The PDK used here is IHP SG13G2 with a modified .lib file: the timing, capacitance and power values were changed, while the .lef, .gds and wire RC files are unchanged. All results below are for the modified .lib, and differ from what the original PDK gives.

`src/rtl/note_seq.sv`:
```
// note_seq: FIFO-backed note sequencer feeding beep's mode input.
// Entries play back-to-back, timed by the 10 ms tick from timer.
module note_seq #(
    parameter int DEPTH     = 16,
    parameter int AW        = 4,
    parameter int GAP_TICKS = 1
) (
    input  logic        clk,
    input  logic        reset,
    input  logic        tick,
    input  logic        push,
    input  logic [15:0] pushdata,
    input  logic        flush,
    output logic [31:0] status,
    output logic [7:0]  mode
);

    typedef enum logic [1:0] {
        IDLE,
        LOAD,
        PLAY,
        GAP
    } state_t;

    localparam logic [AW:0] FULL_CNT = (AW + 1)'(DEPTH);
    localparam logic [11:0] GAP_INIT = 12'(GAP_TICKS);

    state_t        state;
    logic [15:0]   mem [DEPTH];
    logic [AW-1:0] wptr;
    logic [AW-1:0] rptr;
    logic [AW:0]   count;
    logic          overflow;
    logic [3:0]    note_r;
    logic [11:0]   dur_r;
    logic [11:0]   remaining;
    logic [11:0]   gap_cnt;

    logic empty;
    logic full;
    logic busy;
    logic push_ok;
    logic pop;

    assign empty   = (count == '0);
    assign full    = (count == FULL_CNT);
    assign busy    = (state != IDLE) || !empty;
    assign push_ok = push && !full && !flush;
    assign pop     = (state == IDLE) && !empty && !flush;

    // decoded purely from registers, so push never reaches status combinationally
    assign status = {23'h0, overflow, busy, full, empty, 5'(count)};

    function automatic logic [7:0] note_mode(input logic [3:0] n);
        return (n >= 4'd1 && n <= 4'd13) ? {4'h0, n} : 8'h00;
    endfunction

    always_ff @(posedge clk) begin
        if (push_ok) begin
            mem[wptr] <= pushdata;
        end
    end

    always_ff @(posedge clk or negedge reset) begin
        if (!reset) begin
            wptr     <= '0;
            rptr     <= '0;
            count    <= '0;
            overflow <= 1'b0;
        end else if (flush) begin
            wptr     <= '0;
            rptr     <= '0;
            count    <= '0;
            overflow <= 1'b0;
        end else begin
            if (push_ok) begin
                wptr <= wptr + AW'(1);
            end
            if (pop) begin
                rptr <= rptr + AW'(1);
            end
            if (push_ok && !pop) begin
                count <= count + (AW + 1)'(1);
            end else if (!push_ok && pop) begin
                count <= count - (AW + 1)'(1);
            end
            // a push into a full FIFO is lost even if a pop frees a slot
            if (push && full) begin
                overflow <= 1'b1;
            end
        end
    end

    always_ff @(posedge clk or negedge reset) begin
        if (!reset) begin
            state     <= IDLE;
            mode      <= 8'h00;
            note_r    <= '0;
            dur_r     <= '0;
            remaining <= '0;
            gap_cnt   <= '0;
        end else if (flush) begin
            state <= IDLE;
            mode  <= 8'h00;
        end else begin
            unique case (state)
                IDLE: begin
                    mode <= 8'h00;
                    if (pop) begin
                        note_r <= mem[rptr][15:12];
                        dur_r  <= mem[rptr][11:0];
                        state  <= LOAD;
                    end
                end
                LOAD: begin
                    if (dur_r == 12'd0) begin
                        state <= IDLE;
                    end else begin
                        mode      <= note_mode(note_r);
                        remaining <= dur_r;
                        state     <= PLAY;
                    end
                end
                PLAY: begin
                    if (tick) begin
                        remaining <= remaining - 12'd1;
                        if (remaining == 12'd1) begin
                            mode <= 8'h00;
                            if (GAP_TICKS > 0) begin
                                gap_cnt <= GAP_INIT;
                                state   <= GAP;
                            end else begin
                                state <= IDLE;
                            end
                        end
                    end
                end
                GAP: begin
                    mode <= 8'h00;
                    if (tick) begin
                        gap_cnt <= gap_cnt - 12'd1;
                        if (gap_cnt == 12'd1) begin
                            state <= IDLE;
                        end
                    end
                end
            endcase
        end
    end

endmodule
```
`config.mk`:
```
export PLATFORM = ihp-sg13g2
export DESIGN_NAME = note_seq
export DESIGN_NICKNAME = d
export VERILOG_FILES = /design/src/rtl/note_seq.sv
export SDC_FILE = /design/constraint.sdc
export NUM_CORES = 1
export LEC_CHECK = 0
export BUFFER_PORTS_ARGS = -buffer_cell sg13g2_buf_2
export CAP_MARGIN = 20
export CORE_ASPECT_RATIO = 2
export CORE_MARGIN = 22
export CORE_UTILIZATION = 50
export CTS_CLUSTER_SIZE = 6
export DETAILED_ROUTE_END_ITERATION = 6
export LIB_FILES = /design/modified/sg13g2_stdcell_typ_1p20V_25C.lib
export MAX_ROUTING_LAYER = Metal4
export PLACE_DENSITY = 0.7
export SLEW_MARGIN = 30
export SYNTH_ARGS = -nofsm -noshare
export SYNTH_HDL_FRONTEND = slang
export SYNTH_SLANG_ARGS = --single-unit
```
`constraint.sdc`:
```
create_clock -name clk -period 2.4 [get_ports clk]
set_input_delay 0.72 -clock clk [delete_from_list [all_inputs] [get_ports clk]]
set_output_delay 0.72 -clock clk [all_outputs]
set_load 0.05 [all_outputs]
```
`ihp-sg13g2_excerpts/config.mk`:
```
# Some lines of ihp-sg13g2/config.mk
# A value set with ?= is a default, which the design's own settings replace.
export DONT_USE_CELLS += \
sg13g2_lgcp_1 \
sg13g2_sighold \
sg13g2_slgcp_1 \
sg13g2_dfrbp_2
export CORE_MARGIN ?= 17.5
export PLACE_DENSITY ?= 0.65
export MIN_ROUTING_LAYER    ?= Metal2
export MAX_ROUTING_LAYER    ?= Metal5
```
`ihp-sg13g2_excerpts/tech.lef`:
```
# Some lines of ihp-sg13g2/lef/sg13g2_tech.lef
LAYER Metal2
  TYPE ROUTING ;
  DIRECTION VERTICAL ;
  PITCH 0.48 ;
  WIDTH 0.20 ;
END Metal2
LAYER Metal3
  TYPE ROUTING ;
  DIRECTION HORIZONTAL ;
  PITCH 0.42 ;
  WIDTH 0.20 ;
END Metal3
LAYER Metal4
  TYPE ROUTING ;
  DIRECTION VERTICAL ;
  PITCH 0.48 ;
  WIDTH 0.20 ;
END Metal4
LAYER Metal5
  TYPE ROUTING ;
  DIRECTION HORIZONTAL ;
  PITCH 0.42 ;
  WIDTH 0.20 ;
END Metal5
# Some lines of ihp-sg13g2/lef/sg13g2_stdcell.lef
SITE CoreSite
  CLASS CORE ;
  SIZE 0.48 BY 3.78 ;
END CoreSite
```
`ihp-sg13g2_excerpts/setRC.tcl`:
```
# Some lines of ihp-sg13g2/setRC.tcl
# Resistance in kohm and capacitance in pF, per um of wire. Final timing uses extracted values instead.
set_layer_rc -layer Metal2 -resistance 2.53519E-03 -capacitance 1.69121E-04
set_layer_rc -layer Metal3 -resistance 1.54329E-03 -capacitance 1.82832E-04
set_layer_rc -layer Metal4 -resistance 6.31424E-04 -capacitance 1.66454E-04
set_layer_rc -layer Metal5 -resistance 6.84051E-04 -capacitance 8.57431E-05
set_wire_rc -signal -resistance 2.07259E-03 -capacitance 1.73072E-04
set_wire_rc -clock -resistance 2.48603E-03 -capacitance 1.44812E-04
```
`ihp-sg13g2_excerpts/modified/cells.lib`:
```
/* Modified .lib (not the original IHP SG13G2 values) */
/* Excerpt of the modified library that the flow read. It holds, for a selection of cell families,
   the type with the most total area after synthesis (run 1). Some cells of the worst setup path
   after layout (run 1) are included. Some of that path's arcs have their delay table, with only the
   index points near the path's slews and loads. The other tables are samples, cut to their first
   index points. Everything else is left out. */
/* /design/modified/sg13g2_stdcell_typ_1p20V_25C.lib (modified) */
library (sg13g2_stdcell_typ_1p20V_25C) {
  delay_model : table_lookup;
  capacitive_load_unit (1,pf);
  leakage_power_unit : "1pW";
  time_unit : "1ns";
  voltage_unit : "1V";
  input_threshold_pct_fall : 50;
  input_threshold_pct_rise : 50;
  nom_voltage : 1.2;
  output_threshold_pct_fall : 50;
  output_threshold_pct_rise : 50;
  slew_lower_threshold_pct_fall : 20;
  slew_lower_threshold_pct_rise : 20;
  slew_upper_threshold_pct_fall : 80;
  slew_upper_threshold_pct_rise : 80;
  power_lut_template (POWER_7x7ds1) {
    variable_1 : input_transition_time;
    variable_2 : total_output_net_capacitance;
  }
  lu_table_template (TIMING_DELAY_7x7ds1) {
    variable_1 : input_net_transition;
    variable_2 : total_output_net_capacitance;
  }
  power_lut_template (passive_POWER_7x1ds1) {
    variable_1 : input_transition_time;
  }
  cell (sg13g2_a21oi_1) {
    area : 9.072;
    cell_leakage_power : 304.509;
    pin (Y) {
      direction : "output";
      function : "!((A1*A2)+B1)";
      max_capacitance : 0.3;
      timing () {
        related_pin : "A1";
        timing_sense : negative_unate;
        timing_type : combinational;
        cell_rise (TIMING_DELAY_7x7ds1) {
          index_1 ("0.0186, 0.0966");
          index_2 ("0.001, 0.0234, 0.039");
          values ( \
            "0.0764636, 0.291286, 0.43804", \
            "0.118416, 0.344194, 0.491639" \
          );
        }
      }
    }
    pin (A1) {
      direction : "input";
      capacitance : 0.00328517;
      rise_capacitance : 0.00325465;
      fall_capacitance : 0.00331569;
    }
    pin (A2) {
      direction : "input";
      capacitance : 0.00332394;
      rise_capacitance : 0.00337444;
      fall_capacitance : 0.00327344;
    }
    pin (B1) {
      direction : "input";
      capacitance : 0.00313734;
      rise_capacitance : 0.00321419;
      fall_capacitance : 0.00306049;
    }
  }
  cell (sg13g2_and2_1) {
    area : 9.072;
    cell_leakage_power : 313.751;
    pin (X) {
      direction : "output";
      function : "(A*B)";
      max_capacitance : 0.3;
      timing () {
        related_pin : "A";
        timing_sense : positive_unate;
        timing_type : combinational;
        cell_rise (TIMING_DELAY_7x7ds1) {
          index_1 ("0.0186, 0.0966, 0.174");
          index_2 ("0.001, 0.0234");
          values ( \
            "0.10475, 0.21343", \
            "0.15561, 0.265827", \
            "0.188985, 0.300508" \
          );
        }
      }
    }
    pin (A) {
      direction : "input";
      capacitance : 0.00190692;
      rise_capacitance : 0.00190828;
      fall_capacitance : 0.00190556;
    }
    pin (B) {
      direction : "input";
      capacitance : 0.00190209;
      rise_capacitance : 0.00194212;
      fall_capacitance : 0.00186206;
    }
  }
  cell (sg13g2_buf_8) {
    area : 23.5872;
    cell_leakage_power : 886.643;
    pin (X) {
      direction : "output";
      function : "A";
      max_capacitance : 2.4;
      timing () {
        related_pin : "A";
        timing_sense : positive_unate;
        timing_type : combinational;
        cell_fall (TIMING_DELAY_7x7ds1) {
          index_1 ("0.0186, 0.0966, 0.174");
          index_2 ("0.001, 0.1872, 0.312");
          values ( \
            "0.127342, 0.25974, 0.33189", \
            "0.2024, 0.337241, 0.409513", \
            "0.252373, 0.391585, 0.463887" \
          );
        }
      }
      internal_power () {
        related_pin : "A";
        rise_power (POWER_7x7ds1) {
          index_1 ("0.0186, 0.0966");
          index_2 ("0.001, 0.1872");
          values ( \
            "0.0590496, 0.065803", \
            "0.0578864, 0.0625595" \
          );
        }
      }
    }
    pin (A) {
      direction : "input";
      capacitance : 0.00719526;
      rise_capacitance : 0.00731543;
      fall_capacitance : 0.00707508;
    }
  }
  cell (sg13g2_dfrbpq_1) {
    area : 48.9888;
    cell_leakage_power : 883.193;
    pin (Q) {
      direction : "output";
      function : "IQ";
      max_capacitance : 0.3;
    }
    pin (CLK) {
      direction : "input";
      capacitance : 0.00218805;
      rise_capacitance : 0.00234579;
      fall_capacitance : 0.00200402;
      internal_power () {
        rise_power (passive_POWER_7x1ds1) {
          index_1 ("0.0186, 0.0966, 0.174");
          values ( \
            "0.0145818, 0.0140719, 0.0141067" \
          );
        }
      }
    }
    pin (D) {
      direction : "input";
      capacitance : 0.0011215;
      rise_capacitance : 0.00111353;
      fall_capacitance : 0.00112948;
    }
    pin (RESET_B) {
      direction : "input";
      capacitance : 0.00401846;
      rise_capacitance : 0.00402631;
      fall_capacitance : 0.00401192;
    }
    ff (IQ,IQN) {
      clear : "RESET_B'";
      clocked_on : "CLK";
      next_state : "D";
    }
  }
  cell (sg13g2_dfrbpq_2) {
    area : 50.8032;
    pin (Q) {
      direction : "output";
      function : "IQ";
      max_capacitance : 0.6;
      timing () {
        related_pin : "CLK";
        timing_sense : non_unate;
        timing_type : rising_edge;
        cell_fall (TIMING_DELAY_7x7ds1) {
          index_1 ("0.0186, 0.0966");
          index_2 ("0.001, 0.0468, 0.078");
          values ( \
            "0.255198, 0.350629, 0.404269", \
            "0.312691, 0.408011, 0.46171" \
          );
        }
      }
    }
    pin (CLK) {
      direction : "input";
      capacitance : 0.00219546;
      rise_capacitance : 0.00235347;
      fall_capacitance : 0.00201111;
    }
    pin (D) {
      direction : "input";
      capacitance : 0.00112439;
      rise_capacitance : 0.00111653;
      fall_capacitance : 0.00113226;
    }
    pin (RESET_B) {
      direction : "input";
      capacitance : 0.00405327;
      rise_capacitance : 0.00406145;
      fall_capacitance : 0.00404645;
    }
    ff (IQ,IQN) {
      clear : "RESET_B'";
      clocked_on : "CLK";
      next_state : "D";
    }
  }
  cell (sg13g2_inv_1) {
    area : 5.4432;
    cell_leakage_power : 91.9847;
    pin (Y) {
      direction : "output";
      function : "!(A)";
      max_capacitance : 0.3;
      timing () {
        related_pin : "A";
        timing_sense : negative_unate;
        timing_type : combinational;
        cell_rise (TIMING_DELAY_7x7ds1) {
          index_1 ("0.0186, 0.0966");
          index_2 ("0.001, 0.0234");
          values ( \
            "0.0215929, 0.0891417", \
            "0.0418251, 0.133748" \
          );
        }
      }
    }
    pin (A) {
      direction : "input";
      capacitance : 0.00235131;
      rise_capacitance : 0.00239374;
      fall_capacitance : 0.00230888;
    }
  }
  cell (sg13g2_mux2_1) {
    area : 18.144;
    cell_leakage_power : 544.409;
    pin (X) {
      direction : "output";
      function : "(!S*A0)+(S*A1)";
      max_capacitance : 0.3;
      timing () {
        related_pin : "A0";
        timing_sense : positive_unate;
        timing_type : combinational;
        cell_rise (TIMING_DELAY_7x7ds1) {
          index_1 ("0.0186, 0.0966");
          index_2 ("0.001, 0.0234");
          values ( \
            "0.093315, 0.176728", \
            "0.135262, 0.219067" \
          );
        }
      }
      internal_power () {
        related_pin : "S";
        rise_power (POWER_7x7ds1) {
          index_1 ("0.0186, 0.0966, 0.174");
          index_2 ("0.001, 0.0234, 0.039");
          values ( \
            "0.00971214, 0.0101194, 0.0101488", \
            "0.00961441, 0.010001, 0.0100635", \
            "0.00958103, 0.00989186, 0.00995777" \
          );
        }
      }
    }
    pin (A0) {
      direction : "input";
      capacitance : 0.00236347;
      rise_capacitance : 0.00239956;
      fall_capacitance : 0.00232737;
    }
    pin (A1) {
      direction : "input";
      capacitance : 0.00245192;
      rise_capacitance : 0.00248787;
      fall_capacitance : 0.00241597;
    }
    pin (S) {
      direction : "input";
      capacitance : 0.00429276;
      rise_capacitance : 0.0043321;
      fall_capacitance : 0.00425343;
    }
  }
  cell (sg13g2_nand2_2) {
    area : 10.8864;
    pin (Y) {
      direction : "output";
      function : "!(A*B)";
      max_capacitance : 0.6;
      timing () {
        related_pin : "A";
        timing_sense : negative_unate;
        timing_type : combinational;
        cell_fall (TIMING_DELAY_7x7ds1) {
          index_1 ("0.0966, 0.174");
          index_2 ("0.001, 0.0468, 0.078");
          values ( \
            "0.0681299, 0.237839, 0.332067", \
            "0.0846432, 0.28818, 0.388189" \
          );
        }
      }
    }
    pin (A) {
      direction : "input";
      capacitance : 0.00564754;
      rise_capacitance : 0.00574106;
      fall_capacitance : 0.00555402;
    }
    pin (B) {
      direction : "input";
      capacitance : 0.00577026;
      rise_capacitance : 0.00601183;
      fall_capacitance : 0.00552869;
    }
  }
  cell (sg13g2_nand3_1) {
    area : 9.072;
    cell_leakage_power : 142.111;
    pin (Y) {
      direction : "output";
      function : "!(A*B*C)";
      max_capacitance : 0.3;
    }
    pin (A) {
      direction : "input";
      capacitance : 0.00290857;
      rise_capacitance : 0.0029449;
      fall_capacitance : 0.00287224;
    }
    pin (B) {
      direction : "input";
      capacitance : 0.00303958;
      rise_capacitance : 0.00314606;
      fall_capacitance : 0.00293311;
    }
    pin (C) {
      direction : "input";
      capacitance : 0.00300896;
      rise_capacitance : 0.00313125;
      fall_capacitance : 0.00288667;
    }
  }
  cell (sg13g2_nor2_1) {
    area : 7.2576;
    cell_leakage_power : 145.116;
    pin (Y) {
      direction : "output";
      function : "!(A+B)";
      max_capacitance : 0.3;
    }
    pin (A) {
      direction : "input";
      capacitance : 0.00237173;
      rise_capacitance : 0.0023495;
      fall_capacitance : 0.00239396;
    }
    pin (B) {
      direction : "input";
      capacitance : 0.00227687;
      rise_capacitance : 0.00233436;
      fall_capacitance : 0.00221937;
    }
  }
  cell (sg13g2_nor2_2) {
    area : 10.8864;
    pin (Y) {
      direction : "output";
      function : "!(A+B)";
      max_capacitance : 0.3;
      timing () {
        related_pin : "B";
        timing_sense : negative_unate;
        timing_type : combinational;
        cell_rise (TIMING_DELAY_7x7ds1) {
          index_1 ("0.0186, 0.0966");
          index_2 ("0.001, 0.0234");
          values ( \
            "0.0382049, 0.12216", \
            "0.0634494, 0.163888" \
          );
        }
      }
    }
    pin (A) {
      direction : "input";
      capacitance : 0.00452659;
      rise_capacitance : 0.00449093;
      fall_capacitance : 0.00456225;
    }
    pin (B) {
      direction : "input";
      capacitance : 0.00437137;
      rise_capacitance : 0.00448587;
      fall_capacitance : 0.00425686;
    }
  }
  cell (sg13g2_o21ai_1) {
    area : 9.072;
    cell_leakage_power : 354.592;
    pin (Y) {
      direction : "output";
      function : "!((A1+A2)*B1)";
      max_capacitance : 0.3;
      timing () {
        related_pin : "A1";
        timing_sense : negative_unate;
        timing_type : combinational;
        cell_rise (TIMING_DELAY_7x7ds1) {
          index_1 ("0.0186, 0.0966");
          index_2 ("0.001, 0.0234, 0.039");
          values ( \
            "0.0795414, 0.266116, 0.393871", \
            "0.113464, 0.304678, 0.43277" \
          );
        }
      }
    }
    pin (A1) {
      direction : "input";
      capacitance : 0.0030344;
      rise_capacitance : 0.00311776;
      fall_capacitance : 0.00295103;
    }
    pin (A2) {
      direction : "input";
      capacitance : 0.00300654;
      rise_capacitance : 0.00317479;
      fall_capacitance : 0.00283829;
    }
    pin (B1) {
      direction : "input";
      capacitance : 0.00288867;
      rise_capacitance : 0.00296966;
      fall_capacitance : 0.00280768;
    }
  }
  cell (sg13g2_or4_1) {
    area : 14.5152;
    cell_leakage_power : 322.683;
    pin (X) {
      direction : "output";
      function : "(A+B+C+D)";
      max_capacitance : 0.3;
      timing () {
        related_pin : "B";
        timing_sense : positive_unate;
        timing_type : combinational;
        cell_fall (TIMING_DELAY_7x7ds1) {
          index_1 ("0.0186, 0.0966");
          index_2 ("0.001, 0.0234, 0.039");
          values ( \
            "0.22303, 0.329957, 0.380679", \
            "0.255657, 0.362777, 0.413722" \
          );
        }
      }
    }
    pin (A) {
      direction : "input";
      capacitance : 0.00245846;
      rise_capacitance : 0.00247097;
      fall_capacitance : 0.00244595;
    }
    pin (B) {
      direction : "input";
      capacitance : 0.00237229;
      rise_capacitance : 0.00240564;
      fall_capacitance : 0.00233896;
    }
    pin (C) {
      direction : "input";
      capacitance : 0.00234117;
      rise_capacitance : 0.0023896;
      fall_capacitance : 0.00229275;
    }
    pin (D) {
      direction : "input";
      capacitance : 0.00226318;
      rise_capacitance : 0.00236224;
      fall_capacitance : 0.00216411;
    }
  }
  cell (sg13g2_tiehi) {
    area : 7.2576;
    cell_leakage_power : 155.036;
    pin (L_HI) {
      direction : "output";
      function : "1";
    }
  }
  cell (sg13g2_xnor2_1) {
    area : 14.5152;
    cell_leakage_power : 467.441;
    pin (Y) {
      direction : "output";
      function : "!(A^B)";
      max_capacitance : 0.3;
      timing () {
        related_pin : "A";
        timing_sense : non_unate;
        timing_type : combinational;
        cell_rise (TIMING_DELAY_7x7ds1) {
          index_1 ("0.0186, 0.0966, 0.174");
          index_2 ("0.001, 0.0234, 0.039");
          values ( \
            "0.0870338, 0.298264, 0.442155", \
            "0.1311, 0.349733, 0.494206", \
            "0.158476, 0.394187, 0.539909" \
          );
        }
      }
    }
    pin (A) {
      direction : "input";
      capacitance : 0.00421634;
      rise_capacitance : 0.00424124;
      fall_capacitance : 0.00419145;
    }
    pin (B) {
      direction : "input";
      capacitance : 0.00381623;
      rise_capacitance : 0.00383221;
      fall_capacitance : 0.00380026;
    }
  }
}
```
The following results are with the modified .lib, not the original.
# == The excerpt's cells in the synthesized netlist (run 1) ==
# synth_cells_by_type
cell,count,area_um2
dfrbpq_1,316,15480.5
mux2_1,265,4808.2
buf_8,31,731.2
o21ai_1,47,426.4
nor2_1,40,290.3
nand3_1,25,226.8
a21oi_1,19,172.4
inv_1,25,136.1
and2_1,12,108.9
xnor2_1,7,101.6
or4_1,6,87.1
nand2_2,1,10.9
nor2_2,1,10.9
tiehi,1,7.3
types not in the excerpt (27),336,5823.8
all cells,1132,28422.1

# == Cell delays on the worst setup path of the routed design (run 1) ==
# Loads are pin plus wire capacitance. Wire resistance can move a delay away from a plain table lookup.
# layout_path_start
path_type,reg2out
launch_clk_at_ns,0.6355
# layout_path_arcs
cell,pins,edge_in_out,wire_delay_in_ns,in_slew_ns,output_load_pF,cell_delay_ns,out_arrival_ns
dfrbpq_2,CLK to Q,rise to fall,0.0000,0.0523,0.0229,0.3255,0.9610
buf_8,A to X,fall to fall,0.0005,0.0729,0.0075,0.1843,1.1457
or4_1,B to X,fall to fall,0.0001,0.0413,0.0106,0.2785,1.4243
nor2_2,B to Y,fall to rise,0.0001,0.0799,0.0233,0.1544,1.5788
nand2_2,A to Y,rise to fall,0.0003,0.1465,0.0098,0.1157,1.6948
buf_8,A to X,fall to fall,0.0001,0.0979,0.0534,0.2408,1.9357
# layout_path_end
arrival_time_ns,1.9366
t_required_ns,1.6800
path_slack_ns,-0.2566

The following results are with the modified .lib, not the original.
==> results of run 1 <==
## flip-flops by register name, summed over array words and instances (netlist names)
register and count:
dur_r 12, mode 4, state 2, wptr 4
count 5, rptr 4, gap_cnt 12, note_r 4
remaining 12, mem 256, overflow 1
## synthesized netlist by cell type, types with 3 or more instances
cell type  number  area share
or3_1           3      0.0013
nand4_1         7      0.0027
or4_1           6      0.0031
buf_16          4      0.0064
buf_4          25       0.013
mux2_1        265        0.17
and2_1         12      0.0038
buf_8          31       0.026
nand3_1        25      0.0080
nor2_1         40       0.010
mux2_2         11      0.0077
buf_2          13      0.0041
mux4_1         80        0.11
nand2_1        16      0.0041
and3_1          3      0.0013
o21ai_1        47       0.015
buf_1          84       0.021
nor2b_1        15      0.0048
nor4_2          4      0.0031
nor3_1         14      0.0045
xnor2_1         7      0.0036
dfrbpq_1      316        0.54
nor4_1         12      0.0046
or2_1           6      0.0019
inv_1          25      0.0048
a221oi_1        6      0.0031
nand2b_1        5      0.0016
nand3b_1        5      0.0022
a22oi_1        12      0.0046
a21oi_1        19      0.0061
## worst max-delay path, stage by stage (launching register included)
cell and delay, ns:
dfrbpq_2 0.33, buf_8 0.18, or4_1 0.28, nor2_2 0.15, nand2_2 0.12, buf_8 0.24
## metal layers
metal	global-route usage	share of wire
Metal2	0.269	0.62
Metal3	0.109	0.34
Metal4	0.00286	0.039
Metal5	-	0
## path summary, 6_finish.rpt
| check | startpoint | end | slack, ns |
|---|---|---|---|
| setup reg to reg | count[2] | count[3] | -0.19 |
| hold reg to reg | overflow | overflow | 0.46 |
| setup / recovery | count[2] | status[7] | -0.26 |
| min in group asynchronous | reset | count[4] | 0.60 |
| hold / removal | pushdata[10] | mem[2][10] | 0.43 |
| max in group asynchronous | reset | dur_r[6] | 0.96 |
## cell families (layout without fill, tap and decap cells)
family | after synthesis | after routing | share of synthesized area
other | 2 | 284 | 0.000511
buffers and inverters | 182 | 374 | 0.0753
muxes | 356 | 356 | 0.284
AOI/OAI and AO/OA | 87 | 87 | 0.0302
xor gates and xnor gates | 9 | 9 | 0.00460
and+or+nand+nor | 180 | 180 | 0.0606
DFF | 316 | 316 | 0.545
## per-stage QoR
stage	util	hold slack, ns	cells	TNS, ns	area, sq um
final	0.614	0.430	1606	-4.49	34800
after global routing	0.614	0.367	1606	-24.78	34800
after CTS	0.596	0.381	1592	-1.59	33800
after detailed placement	0.537	0.427	1503	-61.20	30400
after global placement	0.537	0.415	1503	-57.94	30400
after floorplan	-	0.390	1413	-0.291	30500
## what timing repair did
| item | in CTS | in global routing |
|---|---|---|
| setup endpoints to repair | 30 | 273 |
| gates resized for setup | 37 | 120 |
| endpoints found under the hold margin | 0 | 0 |
| setup buffers | 12 | 14 |
| pin swaps | 7 | 13 |
## power breakdown
| part | total (mW) | internal (mW) | switching [mW] |
|---|---|---|---|
| clock network | 7.85 | 6.30 | 1.54 |
| logic | 2.60 | 1.45 | 1.15 |
| registers | 10.9 | 10.6 | 0.341 |
| total | 21.4 | 18.3 | 3.03 |
## area by class of cell
class	instances	share of cell area
Inverter	25	0.00428
Clock buffer	76	0.0871
Multi-Input combinational cell	632	0.312
Antenna cell	1	0.000156
Tie cell	283	0.0590
Sequential cell	316	0.445
Timing Repair Buffer	272	0.0925
Clock inverter	1	0.000209
==> impl_metrics.ini, run 1 <==
[critical_path]
path_max_fanout = 4
critPathKind = flip-flop to output port
startpoint_type = flip-flop
critPathCaptureType = output port
cp_data_required_time_ns = 1.68
arrival_ns = 1.94
ff2ff_path_depth = 9

[die]
start_util = 0.501
io_pins = 61
die_area_sq_um = 81000
taps = 0
die_w_um = 213
coreArea_sq_um = 56700
die_y_um = 381
num_rows = 89

[sta]
rsz0062_at_grt = yes
fmax_mhz = 376
slew_viol_final = 0
slew_headroom = 0.775
min_period_ns = 2.66
setup_ws_ns = -0.257
fin_crit_sh = 1.11
setup_violations = 55
worst_slew_pin_slew_ns = 0.563
fin_skew_ns = 0.0129
final_hold_viol_count = 0
drv_fanout = 0

[hold_path]
min_path_type = input pin to flip-flop
hold_depth = 2

[power]
leakage_nw = 4000
ir_worst_vdd_uv = 5780
fin_total_pwr_mw = 21.4
power_density_nw_per_um2 = 614

[clock_tree]
clk_root_buffer_cell = buf_16
cts.sinks = 316
ctsHoldBuffers = 0
clk_latency_ns = 0.64
cts_tree = done
cts_max_level = 3
clk_pin_slew_ns = 0.05
clock_path_buffers = 3
numCtsBuffers = 62

[finish]
regArea_sq_um = 15500
nets = 1613
layout_common_cells = dfrbpq_1, mux2_1, tiehi
final_common_cell = dfrbpq_1
fill_cells = 2581
drive_above_1_share = 0.149
syn_to_final_growth_pct = 22.4
multi_input_area_sq_um = 10800

[yosys]
ys.warnings.count = 1
syn-instance-count = 1132
mappedNetlistArea_sq_um = 28400
ys_seq_elements = 316
yosysSeqAreaShare = 0.545
synth.avg_cell_area_sq_um = 25.1
synth_flop_cell = dfrbpq_1
ys_types = 41

[global_routing]
grt_pass1_wl_um = 80900
grt_pass1_vias = 10200
grt_max_degree = 9
grtUsageTotal = 0.125
grt.overflow.total = 0
antenna_found_initial = 1

[place]
routabilityCongestion = 0.597
io_buffers = 33
pre_cts_ws_ns = -0.397
dpl.hpwl_um = 42100

[route]
vias_per_cell = 6.22
drc = 0
wire_per_inst_um = 34.4
wl_metal2_um = 34400
dr.pass1.iters = 4
initialDrtViolationCount = 670
wl_metal3_um = 18700
ant_nets = 0
wl_um = 55200
vias = 9988
wl_metal4_um = 2170

[status]
status = finished, violations left
violations = setup timing

[run]
drv_cap = 0
No activity file was read; power rests on OpenSTA's default activity.
==> run 2: changes to the inputs <==
--- a/config.mk
+++ b/config.mk
@@ -9,12 +9,12 @@
 export CAP_MARGIN = 20
 export CORE_ASPECT_RATIO = 2
 export CORE_MARGIN = 22
-export CORE_UTILIZATION = 50
+export CORE_UTILIZATION = 25
 export CTS_CLUSTER_SIZE = 6
 export DETAILED_ROUTE_END_ITERATION = 6
 export LIB_FILES = /design/modified/sg13g2_stdcell_typ_1p20V_25C.lib
 export MAX_ROUTING_LAYER = Metal4
-export PLACE_DENSITY = 0.7
+export PLACE_DENSITY = 0.39
 export SLEW_MARGIN = 30
 export SYNTH_ARGS = -nofsm -noshare
 export SYNTH_HDL_FRONTEND = slang
The following results are with the modified .lib, not the original.
==> impl_metrics.ini, run 2 (synthesis results as in run 1) <==
[status]
status = finished, violations left
violations = setup timing

[global_routing]
grtUsageTotal = 0.0748
antenna_found_initial = 0
grt_pass1_wl_um = 87400
grt_max_degree = 9
grt.overflow.total = 0
grt_pass1_vias = 10500
gr-usage-metal4 = 0
metal3_usage = 0.0713
grt_use_metal2 = 0.154
grt.busiest_layer = Metal2

[sta]
min_period_ns = 2.52
slew_viol_final = 0
drv_fanout = 0
fmax_mhz = 396
fin_crit_sh = 1.05
slew_headroom = 0.787
rsz0062_at_grt = yes
final_hold_viol_count = 0
setup_violations = 46
fin_skew_ns = 0.00769
holdWs_ns = 0.409
worst_slew_pin_slew_ns = 0.534
timing.setup.tns_ns = -2.06
setup_ws_ns = -0.123

[power]
p_sw_frac = 0.144
pwr-share-comb = 0.117
seqPwrFrac = 0.512
leakage_nw = 13200
p_switching_mw = 3.06
fin_total_pwr_mw = 21.3
clkPwrFrac = 0.371
ir_worst_vdd_uv = 8440
power_density_nw_per_um2 = 613
internal_power_mw = 18.2

[hold_path]
hold_depth = 2
min_path_type = input pin to flip-flop
hp-start = pushdata[6]
min_to = mem[13][6]

[place]
dp_cells = 1504
routabilityCongestion = 0.591
io_buffers = 33
pre_cts_ws_ns = -0.596
dpl.hpwl_um = 45400

[route]
vias = 9614
wl_um = 60300
ant_nets = 0
dr.pass1.iters = 4
wire_per_inst_um = 37.7
drc = 0
initialDrtViolationCount = 430
vias_per_cell = 6.02

[die]
start_util = 0.253
die_w_um = 282
die_y_um = 521
taps = 0
coreArea_sq_um = 112000
die_area_sq_um = 147000
io_pins = 61
num_rows = 125

[clock_tree]
cts_tree = done
clk_pin_slew_ns = 0.05
clk_root_buffer_cell = buf_16
clock_path_buffers = 3
cts_max_level = 3
cts.sinks = 316
numCtsBuffers = 62
ctsHoldBuffers = 0
clk_latency_ns = 0.65

[finish]
syn_to_final_growth_pct = 22.0
antennaDiodeCount = 0
layout_common_cells = dfrbpq_1, mux2_1, tiehi
drive_above_1_share = 0.147
nets = 1612
regMostFlops = mem
final_common_cell = dfrbpq_1
fin_cells = 1598
largest_reg_flops = 256

[critical_path]
rr_endpoint = mem[0][9]
reg2reg_from = count[2]
startpoint_type = flip-flop
path_max_fanout = 4
critPathCaptureType = output port
ff2ff_path_depth = 8
cp_data_required_time_ns = 1.68
arrival_ns = 1.80
critPathKind = flip-flop to output port
reg2reg_slack_ns = -0.07

[run]
drv_cap = 0
run 2: metrics by stage:
step / instance area [sq um] / util
final: 34700 / 0.308
after global routing: 34700 / 0.308
after CTS: 33900 / 0.302
after detailed placement: 30500 / 0.271
after global placement: 30500 / 0.271
after floorplan: 30500 / -
run 2: cell type report:
class / count / area [sq um]
Clock buffer: 70 / 2980
Clock inverter: 1 / 7.26
Fill cell: 7195 / 77800
Inverter: 25 / 149
Multi-Input combinational cell: 632 / 10800
Sequential cell: 316 / 15500
Tie cell: 283 / 2050
Timing Repair Buffer: 271 / 3180
run 2: metal layers:
layer   routed length [um]  vias up  part of all wire
Metal2               37000     4429              0.61
Metal1                   -     5076                 -
Metal4                1100        0             0.018
Metal3               22200      109              0.37
Metal5                   0        -                 0
run 2: what timing repair did:
action	CTS	global route
resized for setup	67	86
setup buffers	10	15
setup endpoints to repair	166	217
pin swaps	6	10
run 2: worst max-delay path by stage:
| stage | from | end | slack (ns) | cells after the start |
|---|---|---|---|---|
| after floorplan | push | mem[9][11] | -0.01 | 9 |
| after global placement | push | mem[12][5] | -0.57 | 8 |
| after detailed placement | push | mem[12][15] | -0.60 | 8 |
| after CTS | count[1] | status[6] | -0.32 | 4 |
| after global routing | count[1] | status[6] | -0.33 | 4 |
| final | count[1] | status[6] | -0.12 | 4 |
run 2: critical path, stage by stage, from the launching register on:
cell	delay, ns
dfrbpq_2	0.32
nor4_2	0.20
buf_1	0.23
and2_2	0.20
buf_8	0.20
run 2: power by group through the flow:
| stage | sequential, mW | combinational [mW] | clock [mW] |
|---|---|---|---|
| floorplan | 10.9 | 1.82 | 0 |
| global placement | 11.1 | 2.31 | 0 |
| detailed placement | 11.1 | 2.32 | 0 |
| CTS | 10.9 | 2.45 | 7.99 |
| global route | 11.0 | 2.73 | 8.19 |
| finish | 10.9 | 2.49 | 7.89 |
==> run 3: changes to the inputs <==
--- a/config.mk
+++ b/config.mk
@@ -5,9 +5,9 @@
 export SDC_FILE = /design/constraint.sdc
 export NUM_CORES = 1
 export LEC_CHECK = 0
-export BUFFER_PORTS_ARGS = -buffer_cell sg13g2_buf_2
+export BUFFER_PORTS_ARGS = -buffer_cell sg13g2_buf_4
 export CAP_MARGIN = 20
-export CORE_ASPECT_RATIO = 2
+export CORE_ASPECT_RATIO = 0.9
 export CORE_MARGIN = 22
 export CORE_UTILIZATION = 25
 export CTS_CLUSTER_SIZE = 6
The following results are with the modified .lib, not the original.
==> impl_metrics.ini, run 3 (synthesis results as in run 1) <==
[place]
dp_cells = 1478
dpl.hpwl_um = 42300
io_buffers = 33
routabilityCongestion = 0.584
placed_area_sq_um = 30500

[sta]
setup_violations = 78
worst_slew_pin_slew_ns = 0.477
rsz0062_at_grt = yes
fin_crit_sh = 1.09
slew_headroom = 0.810
setup_ws_ns = -0.227
drv_fanout = 0
fmax_mhz = 381
fin_skew_ns = 0.0195
final_hold_viol_count = 0
slew_viol_final = 0
timing.setup.tns_ns = -3.76
min_period_ns = 2.63

[power]
leakage_nw = 13200
ir_worst_vdd_uv = 6470
power_density_nw_per_um2 = 611

[critical_path]
cpPeakStageDelay_ns = 0.31
startpoint_type = flip-flop
path_delay_family = simple AND/OR/NAND/NOR gates
critPathSlowestCell = dfrbpq_2
reg2reg_slack_ns = -0.10
critPathMostFrequentCell = buf_8
critPathCaptureType = output port
critPathKind = flip-flop to output port
cp_data_required_time_ns = 1.68
arrival_ns = 1.91
path_max_fanout = 3
cp.buffers_inverters = 2
cp_cell_sequence = buf_8 -> or4_1 -> nor2_2 -> nand2_2 -> buf_8

[global_routing]
grtUsageTotal = 0.0719
antenna_found_initial = 0
grt_max_degree = 9
grt.overflow.total = 0
grt_pass1_wl_um = 84600
grt_pass1_vias = 10700

[finish]
fin_area_sq_um = 35100
nets = 1591
largest_reg_flops = 256
fill_cells = 7143
fin_util = 0.311
syn_to_final_growth_pct = 23.5
final_common_cell = dfrbpq_1
regMostFlops = mem
layout_common_cells = dfrbpq_1, mux2_1, tiehi
antennaDiodeCount = 0
fin_cells = 1577
drive_above_1_share = 0.152

[route]
ant_nets = 0
vias = 9315
dr.pass1.iters = 4
vias_per_cell = 5.91
wl_um = 57300
drc = 0
wire_per_inst_um = 36.3
initialDrtViolationCount = 288

[clock_tree]
ctsHoldBuffers = 0
numCtsBuffers = 62
clk_latency_ns = 0.65
cts.sinks = 316
cts_max_level = 3
clock_path_buffers = 3
cts_tree = done
clk_root_buffer_cell = buf_16
clk_pin_slew_ns = 0.05

[die]
num_rows = 84
start_util = 0.252
taps = 0
die_y_um = 364
die_w_um = 399
coreArea_sq_um = 113000
die_area_sq_um = 145000
io_pins = 61

[status]
status = finished, violations left
violations = setup timing

[hold_path]
min_path_type = input pin to flip-flop

[run]
drv_cap = 0
run 3: cell types whose count changed in the layout (fill, tap and decap cells not counted), sizes merged:
| cell | previous run | this run |
|---|---|---|
| buf | 341 | 320 |
run 3: repair_timing:
action	CTS	global route
setup buffers	23	12
gates resized for setup	93	91
pin swaps	11	10
setup endpoints to repair	70	273
run 3: report_power, final:
part,internal [mW],switching (mW),total [mW]
Sequential,10.6,0.307,10.9
Combinational,1.59,1.11,2.70
Clock,6.26,1.61,7.88
Total,18.4,3.03,21.5
run 3: routing by layer:
layer,up-vias,wire length (um),global-route usage
Metal1,5026,-,-
Metal2,4257,28200,0.113
Metal3,32,28900,0.0965
Metal4,0,173,0
Metal5,-,0,-
run 3: stage by stage:
stage                     hold slack (ns)  setup WS, ns  total power [mW]
after CTS                           0.303        -0.341              21.5
after global routing                0.311        -0.421              22.1
after global placement              0.413        -0.547              13.4
after floorplan                     0.390       -0.0142              12.7
final                               0.387        -0.227              21.5
after detailed placement            0.417        -0.569              13.4
run 3: final timing paths:
path | endpoint | cells after the start | from
worst max-delay path | status[7] | 5 | count[2]
worst min-delay path | overflow | 2 | flush
worst max register to register | mem[8][7] | 8 | count[0]
worst min register to register | overflow | 2 | overflow
max in group asynchronous | note_r[3] | 3 | reset
min in group asynchronous | count[1] | 1 | reset
run 3: layout make-up:
type	instances	area [sq um]	area share
clock inverters	1	7.26	0.000207
repair buffers	250	3610	0.103
tie cells	283	2050	0.0585
multi-input cells	632	10800	0.308
inverters	25	149	0.00424
flip-flops and latches	316	15500	0.441
clock buffers	70	2980	0.0850
